File: src/rtl/bus_arbiter.sv
// Two-master round-robin arbiter in front of memory_top: captures request pulses,
// issues one bus transaction at a time, and routes the response (or a timeout) back.
module bus_arbiter #(
    parameter int unsigned TIMEOUT      = 1024,
    parameter logic [31:0] TIMEOUT_DATA = 32'hDEADBEEF
) (
    input  logic        i_clk,
    input  logic        i_rst_n,
    input  logic [31:0] i_m0_data,
    input  logic [31:0] i_m0_address,
    input  logic [2:0]  i_m0_bhw,
    input  logic        i_m0_write_notread,
    input  logic        i_m0_DV,
    input  logic [31:0] i_m1_data,
    input  logic [31:0] i_m1_address,
    input  logic [2:0]  i_m1_bhw,
    input  logic        i_m1_write_notread,
    input  logic        i_m1_DV,
    output logic [31:0] o_m0_data,
    output logic        o_m0_DV,
    output logic [31:0] o_m1_data,
    output logic        o_m1_DV,
    output logic [31:0] o_bus_data,
    output logic [31:0] o_bus_address,
    output logic [2:0]  o_bhw,
    output logic        o_write_notread,
    output logic        o_bus_DV,
    input  logic [31:0] i_bus_data,
    input  logic        i_bus_DV,
    output logic [1:0]  o_overrun,
    output logic        o_timeout
);

    typedef struct packed {
        logic [31:0] data;
        logic [31:0] address;
        logic [2:0]  bhw;
        logic        write_notread;
    } req_t;

    typedef enum logic {ST_IDLE, ST_WAIT} state_t;

    localparam logic [31:0] TIMEOUT_LAST = 32'(TIMEOUT - 1);

    state_t      state;
    logic        owner;
    logic        last_grant;
    logic [31:0] count;

    req_t        in_req [2];
    logic [1:0]  in_dv;
    req_t        slot [2];
    logic [1:0]  slot_valid;
    logic [1:0]  req;
    logic [1:0]  gnt;
    req_t        issue;
    logic        timed_out;
    logic        resp_fire;
    logic [31:0] resp_data;

    assign in_req[0] = {i_m0_data, i_m0_address, i_m0_bhw, i_m0_write_notread};
    assign in_req[1] = {i_m1_data, i_m1_address, i_m1_bhw, i_m1_write_notread};
    assign in_dv     = {i_m1_DV, i_m0_DV};

    always_comb begin
        req = slot_valid | in_dv;
        gnt = '0;
        if (state == ST_IDLE) begin
            if (req == 2'b11) gnt = last_grant ? 2'b01 : 2'b10;
            else              gnt = req;
        end
        // A pending slot always takes precedence over a same-cycle pulse (bypass only when empty)
        if (gnt[1]) issue = slot_valid[1] ? slot[1] : in_req[1];
        else        issue = slot_valid[0] ? slot[0] : in_req[0];

        timed_out = (state == ST_WAIT) && !i_bus_DV && (TIMEOUT != 0) && (count == TIMEOUT_LAST);
        resp_fire = (state == ST_WAIT) && (i_bus_DV || timed_out);
        resp_data = i_bus_DV ? i_bus_data : TIMEOUT_DATA;
    end

    always_ff @(posedge i_clk) begin
        if (!i_rst_n) begin
            state           <= ST_IDLE;
            owner           <= 1'b0;
            last_grant      <= 1'b1;
            count           <= '0;
            slot_valid      <= '0;
            slot[0]         <= '0;
            slot[1]         <= '0;
            o_m0_data       <= '0;
            o_m0_DV         <= 1'b0;
            o_m1_data       <= '0;
            o_m1_DV         <= 1'b0;
            o_bus_data      <= '0;
            o_bus_address   <= '0;
            o_bhw           <= '0;
            o_write_notread <= 1'b0;
            o_bus_DV        <= 1'b0;
            o_overrun       <= '0;
            o_timeout       <= 1'b0;
        end else begin
            o_bus_DV <= 1'b0;
            o_m0_DV  <= 1'b0;
            o_m1_DV  <= 1'b0;

            for (int unsigned i = 0; i < 2; i++) begin
                if (gnt[i]) begin
                    // Slot drains on grant; a pulse arriving at the same edge refills it
                    if (slot_valid[i]) begin
                        slot[i]       <= in_req[i];
                        slot_valid[i] <= in_dv[i];
                    end
                end else if (in_dv[i]) begin
                    if (!slot_valid[i]) begin
                        slot[i]       <= in_req[i];
                        slot_valid[i] <= 1'b1;
                    end else begin
                        o_overrun[i] <= 1'b1;
                    end
                end
            end

            case (state)
                ST_IDLE: begin
                    if (|gnt) begin
                        owner      <= gnt[1];
                        last_grant <= gnt[1];
                        {o_bus_data, o_bus_address, o_bhw, o_write_notread} <= issue;
                        o_bus_DV   <= 1'b1;
                        count      <= '0;
                        state      <= ST_WAIT;
                    end
                end
                ST_WAIT: begin
                    count <= count + 32'd1;
                    if (resp_fire) begin
                        if (owner) begin
                            o_m1_data <= resp_data;
                            o_m1_DV   <= 1'b1;
                        end else begin
                            o_m0_data <= resp_data;
                            o_m0_DV   <= 1'b1;
                        end
                        if (timed_out) o_timeout <= 1'b1;
                        state <= ST_IDLE;
                    end
                end
                default: state <= ST_IDLE;
            endcase
        end
    end

endmodule

File: config.mk
export PLATFORM = ihp-sg13g2
export DESIGN_NAME = bus_arbiter
export DESIGN_NICKNAME = d
export VERILOG_FILES = /design/src/rtl/bus_arbiter.sv
export SDC_FILE = /design/constraint.sdc
export NUM_CORES = 1
export LEC_CHECK = 0
export BUFFER_PORTS_ARGS = -buffer_cell sg13g2_buf_4
export CORE_MARGIN = 20
export CORE_UTILIZATION = 57
export CTS_CLUSTER_DIAMETER = 80
export DETAILED_ROUTE_END_ITERATION = 7
export PLACE_DENSITY = 0.88
export SLEW_MARGIN = 20
export SYNTH_ARGS = -nofsm -noshare
export SYNTH_HDL_FRONTEND = slang
export SYNTH_SLANG_ARGS = --single-unit
File: constraint.sdc
create_clock -name i_clk -period 1.9 [get_ports i_clk]
set_input_delay 0.095 -clock i_clk [delete_from_list [all_inputs] [get_ports i_clk]]
set_output_delay 0.095 -clock i_clk [all_outputs]
set_load 0.01 [all_outputs]
==> metrics.md, run 1 <==
| Metric | Value |
|---|---|
| Clock sinks | `311` |
| GRT Total Usage | `13.11%` |
| Syn Inst Count | `around 1800` |
| Number of cells on the critical path | `9` |
| CP most frequent cell | `buf_1` |
| Overflow after GRT | `0` |
| Worst reg-to-reg path cell count | `7` |
| P per Cell Area | `451.6 nW/um2` |
| Critical path's top delay family | `buffers and inverters` |
| Worst Path Required | `2.05 ns` |
| DR WL/cell | `28.35 um` |
| Worst IR drop on VDD | `~26000 uV` |
| WHS | `0.04743 ns` |
| # DRC | `0` |
| Relative slew slack | `79.99%` |
| Slowest cell on the critical path | `dlygate4sd3_1` |
| Setup Fix Bufs, Post-CTS | `0` |
| Die height | `between 200 and 300 um` |
| Tmin final | `1.709 ns` |
| Drt first-iter violations | `~970` |
| Setup CP Type | `input port to flop` |
| DP HPWL | `54640 um` |
| Total routed wirelength | `between 70000 and 80000 um` |
| Synth unique cells | `33` |
| Worst-path clk slew | `0.03 ns` |
| Worst Hold Class | `input port to flop` |
| Leakage | `1099 nW` |
| Max Fanout on Critical Path | `8` |
| I/O Buffers | `310` |
| Post-synthesis register bit count | `between 300 and 400` |
| Fin. Hold Viols | `0` |
| Worst-path cell chain | `dlygate4sd3_1 -> buf_4 -> o21ai_1 -> and2_1 -> nand2_1 -> buf_2 -> buf_1 -> buf_1 -> a21oi_1` |
| Placer Congestion | `0.5845` |
| Setup violations, final | `0` |
| Sequential fraction of the synthesis area | `50.42%` |
| Post-synth top area share | `slightly above 50%` |
| ANT nets after route | `0` |
| DR vias/cell | `6.011` |
| Routed Metal4 length | `5086 um` |
| Worst path buffer plus inverter count | `5` |
| Via count | `15904` |
| Pins over their fanout limit | `0` |
| Floorplan core area | `52150 um2` |
| Tapcells | `0` |
| Synth area leader | `dfrbpq_1` |
| Ratio of cells with drive above 1 in the final layout | `14.25%` |
| Worst path arrival time | `around 1.9 ns` |
| Worst skew pair latency | `0.31 ns` |
| Metal3 WL | `about 30000 um` |
| CTS buffer count | `48` |
| Avg Cell Area, Syn | `between 15 and 20 um2` |
| Area delta synth->final | `33.66%` |
| Final setup margin | `between 0.15 and 0.2 ns` |
| Clock Skew | `0.009022 ns` |
| Crit-path max cell delay | `0.40 ns` |
| CTS tree | `done` |
| Die W | `270.2 um` |
| Endpoint class of the critical path | `flop` |
| WHS Path Cells | `3` |
| Largest net degree at the start of global routing | `9` |
| Final core occ | `a little under 80%` |
| Tightest Pin Transition | `0.5017 ns` |
| Post-Place Worst Slack | `just over 0.3 ns` |
| Slew Viols, Final | `0` |
| Longest Clk Path Bufs | `3` |
| Level count of the clock H-tree | `3` |
| Final non-filler cell total | `between 2000 and 3000` |
| Netlist Area Pre-Place | `30220 um2` |
| Setup_tns | `0 ns` |
| RSZ-0062 raised after global routing | `false` |
| Wire length on Metal2 | `~40000 um` |
| TritonRoute pass-1 iters | `5` |
| Tcrit/Tclk final | `89.94%` |
| Max-capacitance violation count | `0` |
| Post_cts resized | `0` |
| CP Launch Type | `input port` |
| Vias in the first global route | `15531` |
| Syn. warnings | `1` |
| Main area contributors after synthesis | `dfrbpq_1 50%, o21ai_1 9.3%, mux2_1 8.8%` |
| Placed instance count | `2506` |
| Initial antenna violation count | `0` |
| Num ports | `311` |
| First-pass GRT wire length | `112500 um` |
| Filler cell count in the final layout | `1969` |
| N_diodes | `0` |
| CTS root buffer | `buf_8` |
| Die area | `73030 um2` |
| Num rows | `60` |
| Most frequent cells in the layout | `311 x dfrbpq_1, 311 x tiehi, 310 x buf_4` |
| Initial cell density of the core | `approximately 58%` |
| Fmax | `585.2 MHz` |
| Status | `complete, no violations` |
| Nets | `2819` |
-- through the flow --
step / power (mW) / cell area, um2
2_1_floorplan: 11.57 / 32470
3_3_place_gp: 12.60 / 36890
3_5_place_dp: 12.72 / 36890
4_1_cts: 18.08 / 40370
5_1_grt: 18.74 / 40390
6_report: 18.24 / 40390
-- per-layer routing --
layer | GRT usage, % | share of wire [%] | vias to the layer above
Metal1 | - | - | 7807
Metal5 | 0 | 0.11 | -
Metal4 | 1.300 | 6.8 | 11
Metal3 | 18.46 | 40 | 657
Metal2 | 34.61 | 53 | 7429
-- layout make-up --
| class | instances | area, um2 | share of cell area [%] |
|---|---|---|---|
| Tie cell | 311 | 2257 | 5.589 |
| Multi-Input combinational cell | 1280 | 12780 | 31.65 |
| Clock buffer | 49 | 2027 | 5.018 |
| Timing Repair Buffer | 643 | 7802 | 19.32 |
| Clock inverter | 1 | 5.443 | 0.01348 |
| Inverter | 51 | 277.6 | 0.6873 |
| Sequential cell | 311 | 15240 | 37.72 |
-- cells in the mapped netlist --
library cell  count
a221oi_1          1
a21oi_1         179
and4_1            2
nor3_1            3
buf_4            24
nand4_1          23
nand2_1         186
tiehi             1
a21o_1            1
nor2_2            1
nor2b_1           3
and2_1          246
nor4_2            2
a22oi_1          17
nor3_2            1
mux2_1          147
and3_1            5
nor2_1           24
inv_1            51
buf_8            10
xnor2_1           2
dfrbpq_1        311
nor4_1           12
or3_1             2
or2_1             8
or4_1             1
buf_1           103
xor2_1            4
nand2b_1         11
nand3_1          88
buf_2            64
o21ai_1         309
nand3b_1          2
-- final timing paths --
| path | endpoint | from | slack [ns] |
|---|---|---|---|
| max | o_bus_address[13] | i_m0_DV | 0.19 |
| min | slot[0][63] | i_m0_data[27] | 0.05 |
| max reg2reg | o_bus_address[13] | slot_valid[0] | 0.23 |
| min reg2reg | slot[1][48] | slot[1][48] | 0.29 |
-- flip-flops by register name, summed over array words and instances (netlist names) --
register and count:
o_bus_data 32, state 1, o_overrun 2, o_m0_DV 1, count 32, o_bhw 3, o_bus_address 32, last_grant 1
o_timeout 1, o_m1_data 32, slot_valid 2, o_write_notread 1, o_m0_data 32, o_m1_DV 1, owner 1, slot 136
o_bus_DV 1
-- power breakdown --
part | switching, mW | total, mW | internal [mW]
logic | 1.46 | 2.83 | 1.37
registers | 0.300 | 10.1 | 9.77
clock network | 1.94 | 5.34 | 3.40
total | 3.70 | 18.2 | 14.5
-- repair_timing --
| item | in CTS | in global routing |
|---|---|---|
| endpoints found under the hold margin | 90 | 1 |
| hold buffers | 89 | 1 |
| setup endpoints to repair | 0 | 0 |
-- worst reg2reg max path: stages (launching register included) --
cell      delay [ns]
dfrbpq_1        0.23
o21ai_1         0.17
and2_1          0.14
nand2_1         0.27
buf_2           0.23
buf_1           0.17
buf_1           0.15
a21oi_1         0.17
-- logic make-up after synthesis --
family          after synthesis  share of synthesized area (%)
xor+xnor                      6                         0.2882
compound gates              507                          15.35
mux                         147                          8.827
buf+inv                     252                          7.248
flops                       311                          50.42
simple gates                620                          17.84
other cells                   1                        0.02402
Note: power is estimated with default switching activity, not from simulation.
==> run 2: changes to the inputs <==
CAP_MARGIN = 15   (was default)
CORE_UTILIZATION = 51   (was 57)
PLACE_DENSITY = 0.84   (was 0.88)
clock period = 1.4 ns   (was 1.9 ns; I/O delays follow)
==> metrics.md, run 2 (same netlist as run 1, synthesis figures left out) <==
| Metric | Value |
|---|---|
| Overall power | `about 25 mW` |
| Worst IR drop on VDD | `18340 uV` |
| Final non-filler cell total | `about 2700` |
| Filler cell count in the final layout | `2432` |
| Nets | `2900` |
| I/O Buffers | `310` |
| Metal3 global-route usage | `between 10% and 20%` |
| Total routed wirelength | `74430 um` |
| CTS buffer count | `49` |
| TritonRoute pass-1 iters | `5` |
| Tapcells | `0` |
| Register area | `15240 um2` |
| P per Cell Area | `600.1 nW/um2` |
| Worst skew pair latency | `around 0.31 ns` |
| Max-capacitance violation count | `0` |
| CTS root buffer | `buf_8` |
| Most frequent cells in the layout | `327 x buf_4, 311 x tiehi, 309 x o21ai_1` |
| Level count of the clock H-tree | `3` |
| Overflow after GRT | `0` |
| Area delta synth->final | `38.30%` |
| Drt first-iter violations | `996` |
| Crit-path max cell delay | `between 0.3 and 0.4 ns` |
| Initial antenna violation count | `0` |
| Pins over their fanout limit | `0` |
| Fmax | `721.8 MHz` |
| Placed instance count | `2549` |
| Longest Clk Path Bufs | `3` |
| Clock sinks | `311` |
| Relative slew slack | `88.65%` |
| Commonest non-fill, non-tap cell in the layout | `buf_4` |
| Max Fanout on Critical Path | `7` |
| Setup CP Type | `input port to flop` |
| Die W | `283.4 um` |
| Placer Congestion | `0.5729` |
| Worst Hold Class | `input port to flop` |
| GRT Max-Usage Layer | `Metal2` |
| Metal2 GRT Util | `30.97%` |
| Worst-path cell chain | `dlygate4sd3_1 -> buf_4 -> o21ai_1 -> buf_1 -> a21oi_1 -> mux2_2 -> buf_8 -> buf_8 -> buf_2 -> o21ai_1` |
| Largest net degree at the start of global routing | `9` |
| Vias in the first global route | `15627` |
| # DRC | `0` |
| Die area | `80320 um2` |
| Slowest cell on the critical path | `dlygate4sd3_1` |
| Floorplan core area | `57840 um2` |
| Final core occ | `72.25%` |
| Largest Register | `slot` |
| Worst path arrival time | `1.55 ns` |
| Num ports | `311` |
| Endpoint class of the critical path | `flop` |
| Fin. Hold Viols | `0` |
| Initial cell density of the core | `52.24%` |
| Via count | `15915` |
| CP Launch Type | `input port` |
| Leakage | `about 1400 nW` |
| CTS tree | `done` |
| Num rows | `63` |
| Worst-path clk slew | `around 0.03 ns` |
| Slew Viols, Final | `0` |
| Tightest Pin Transition | `0.2847 ns` |
| Tmin final | `1.386 ns` |
| Worst Path Required | `1.56 ns` |
| Max reg flops | `136` |
| Die height | `283.4 um` |
| Status | `complete, no violations` |
| DP HPWL | `56150 um` |
| Clock Skew | `0.01226 ns` |
| Tcrit/Tclk final | `between 90% and 100%` |
| Metal4 usage | `less than 1%` |
| Multi-input gate area | `12810 um2` |
| Ratio of cells with drive above 1 in the final layout | `16.70%` |
| ANT nets after route | `0` |
| GRT Total Usage | `11.67%` |
| Setup violations, final | `0` |
| First-pass GRT wire length | `about 110000 um` |
| N_diodes | `0` |
| DR vias/cell | `5.828` |
| DR WL/cell | `27.25 um` |
[run 2: metal layers]
metal,vias up,routed length (um)
Metal4,6,3996
Metal5,-,20
Metal1,7970,-
Metal3,567,29660
Metal2,7372,40750
[run 2: layout make-up]
cell class              instances  area share (%)
clock buffers                  50           4.906
clock inverters                 5         0.06947
inverters                      51          0.6643
multi-input cells            1280           30.65
flip-flops and latches        311           36.48
tie cells                     311           5.401
repair buffers                723           21.83
[run 2: repair_timing]
| item | in CTS | in global routing |
|---|---|---|
| setup buffers | 1 | 11 |
| setup endpoints to repair | 22 | 175 |
| resized for setup | 1 | 36 |
| hold buffers | 102 | 13 |
| endpoints found under the hold margin | 103 | 13 |
| pin swaps | 2 | 11 |
[run 2: report_power, final]
group | switching (mW) | total (mW) | internal, mW
Clock | 2.59 | 7.27 | 4.67
Combinational | 2.02 | 4.15 | 2.14
Sequential | 0.397 | 13.7 | 13.3
[run 2: worst paths after layout]
kind	startpoint	endpoint	slack, ns	depth (start not counted)
setup / recovery	i_m0_DV	slot[1][13]	0.01	10
hold / removal	i_m0_data[25]	slot[0][61]	0.03	3
hold reg to reg	slot[1][0]	slot[1][0]	0.29	2
setup reg to reg	count[9]	count[31]	0.05	5
[run 2: through the flow]
stage	cell area, um2	hold WS [ns]	worst slack (ns)	TNS [ns]
after global routing	41790	0.0007118	-0.03340	-0.1948
after CTS	41340	0.0003822	0.01195	0
final	41790	0.02792	0.01448	0
after detailed placement	37580	0.2432	-0.03516	-0.1934
after floorplan	32470	0.1687	0.05072	0
after global placement	37580	0.2387	0.01945	0
[run 2: critical path: cells and delay by family]
kind	cells	cell delay, ns
buf+inv	6	0.89
compound gates	3	0.40
mux	1	0.18
==> run 3: changes to the inputs <==
RECOVER_POWER = 25   (was default)
==> metrics.md, run 3 (same netlist as run 1, synthesis figures left out) <==
| Metric | Value |
|---|---|
| Status | `complete, no violations` |
| Tcrit/Tclk final | `99.04%` |
| Worst Path Required | `between 1.5 and 2 ns` |
| Overflow after GRT | `0` |
| Worst-path clk slew | `0.03 ns` |
| Placed Area | `roughly 38000 um2` |
| Worst skew pair latency | `between 0.3 and 0.4 ns` |
| Final non-filler cell total | `2731` |
| Relative slew slack | `88.75%` |
| Placed instance count | `2549` |
| Post-Place Worst Slack | `-0.03516 ns` |
| # DRC | `0` |
| Commonest non-fill, non-tap cell in the layout | `tiehi` |
| Die W | `283.4 um` |
| R2r setup slk | `0.05 ns` |
| Leakage | `1381 nW` |
| N_diodes | `0` |
| Most frequent cells in the layout | `311 x tiehi, 309 x o21ai_1, 306 x dfrbpq_1` |
| WHS Path Cells | `3` |
| Final setup margin | `0.01350 ns` |
| Clock Skew | `0.01357 ns` |
| Worst IR drop on VDD | `approximately 18000 uV` |
| Setup CP Type | `input port to flop` |
| Placer Congestion | `between 0.5 and 0.6` |
| Num ports | `slightly above 300` |
| Clock sinks | `311` |
| Worst reg-to-reg path cell count | `5` |
| P per Cell Area | `603.5 nW/um2` |
| Pins over their fanout limit | `0` |
| Via count | `15851` |
| GRT Max-Usage Layer | `Metal2` |
| Metal2 GRT Util | `30.97%` |
| Largest Register | `slot` |
| Worst path arrival time | `about 1.6 ns` |
| Num rows | `63` |
| Total routed wirelength | `74540 um` |
| Fmax | `721.2 MHz` |
| Tightest Pin Transition | `0.2820 ns` |
| Worst r2r dst | `count[31]` |
| Tapcells | `0` |
| CTS tree | `done` |
| Die height | `between 200 and 300 um` |
| CTS buffer count | `49` |
| CTS root buffer | `buf_8` |
| Metal4 usage | `less than 1%` |
| R2r startpoint | `count[9]` |
| First-pass GRT wire length | `about 110000 um` |
| Non-Filler Cell Area, Final | `41260 um2` |
| Max reg flops | `136` |
| Slew Viols, Final | `0` |
| Tmin final | `roughly 1.4 ns` |
| Initial antenna violation count | `0` |
| Floorplan core area | `57840 um2` |
| Metal3 global-route usage | `16.73%` |
| Die area | `roughly 80000 um2` |
| Setup violations, final | `0` |
| Largest net degree at the start of global routing | `9` |
| Max Fanout on Critical Path | `7` |
| Initial cell density of the core | `52.24%` |
| Vias in the first global route | `15627` |
| CP Launch Type | `input port` |
| Worst Hold Class | `input port to flop` |
| I/O Buffers | `310` |
| Fin. Hold Viols | `0` |
| Ratio of cells with drive above 1 in the final layout | `12.67%` |
| Area delta synth->final | `36.55%` |
| CP startpoint | `i_m0_DV` |
| Drt first-iter violations | `954` |
| DP HPWL | `56150 um` |
| DR vias/cell | `5.804` |
| Hold_sp | `i_m0_address[4]` |
| GRT Total Usage | `11.67%` |
| DR WL/cell | `~27 um` |
| Max-capacitance violation count | `0` |
| ANT nets after route | `0` |
| Nets | `a little under 3000` |
| Worst hold endpoint | `slot[0][8]` |
| Endpoint class of the critical path | `flop` |
| Longest Clk Path Bufs | `3` |
| TritonRoute pass-1 iters | `5` |
| Level count of the clock H-tree | `3` |
| Overall power | `24.90 mW` |
## run 3: changes by cell type in the layout (fill, tap and decap cells not counted)
cell           delta
buf_1            +73
buf_4           -110
dlygate4sd2_1    +37
## run 3: final cells by class
class,count,area (um2)
fill,2489,16580
sequential,311,15240
multi-input combinational,1280,12810
timing repair buffer,723,8595
tie,311,2257
clock buffer,50,2050
inverter,51,277.6
clock inverter,5,29.03
## run 3: worst max path at each step
stage                         to  cells past startpoint  slack [ns]
2_1_floorplan          count[31]                      8        0.05
3_3_place_gp      o_bus_data[22]                      8        0.02
3_5_place_dp       o_bus_data[6]                      8       -0.04
4_1_cts              slot[0][53]                     10        0.01
5_1_grt        o_bus_address[30]                     10       -0.03
6_report             slot[1][13]                     10        0.01
## run 3: stage by stage
stage          hold slack [ns]  TNS (ns)  utilization [%]
2_1_floorplan           0.1687         0                -
3_3_place_gp            0.2387         0            64.97
3_5_place_dp            0.2432   -0.1934            64.98
4_1_cts              0.0003822         0            71.47
5_1_grt              0.0007118   -0.1948            71.34
6_report               0.03057         0            71.34
## run 3: worst max-delay path: stages
cell           delay [ns]
dlygate4sd3_1        0.38
buf_4                0.10
o21ai_1              0.17
buf_1                0.12
a21oi_1              0.09
mux2_2               0.18
buf_8                0.10
buf_8                0.08
buf_2                0.11
o21ai_1              0.14
## run 3: repair_timing
action	in CTS	in global routing
pin swaps	2	11
hold endpoints to repair	103	13
endpoints found under the setup margin	22	175
resized for setup	1	36
hold buffers	102	13
setup buffers	1	11
## run 3: metal layers
metal / wire [um] / vias to the layer above
Metal5: 12 / -
Metal4: 3786 / 2
Metal3: 29770 / 524
Metal2: 40970 / 7352
Metal1: - / 7973
## run 3: power by group
part,total [mW],internal [mW],switching [mW]
clock network,7.27,4.67,2.59
logic,4.00,1.98,2.02
registers,13.6,13.3,0.376
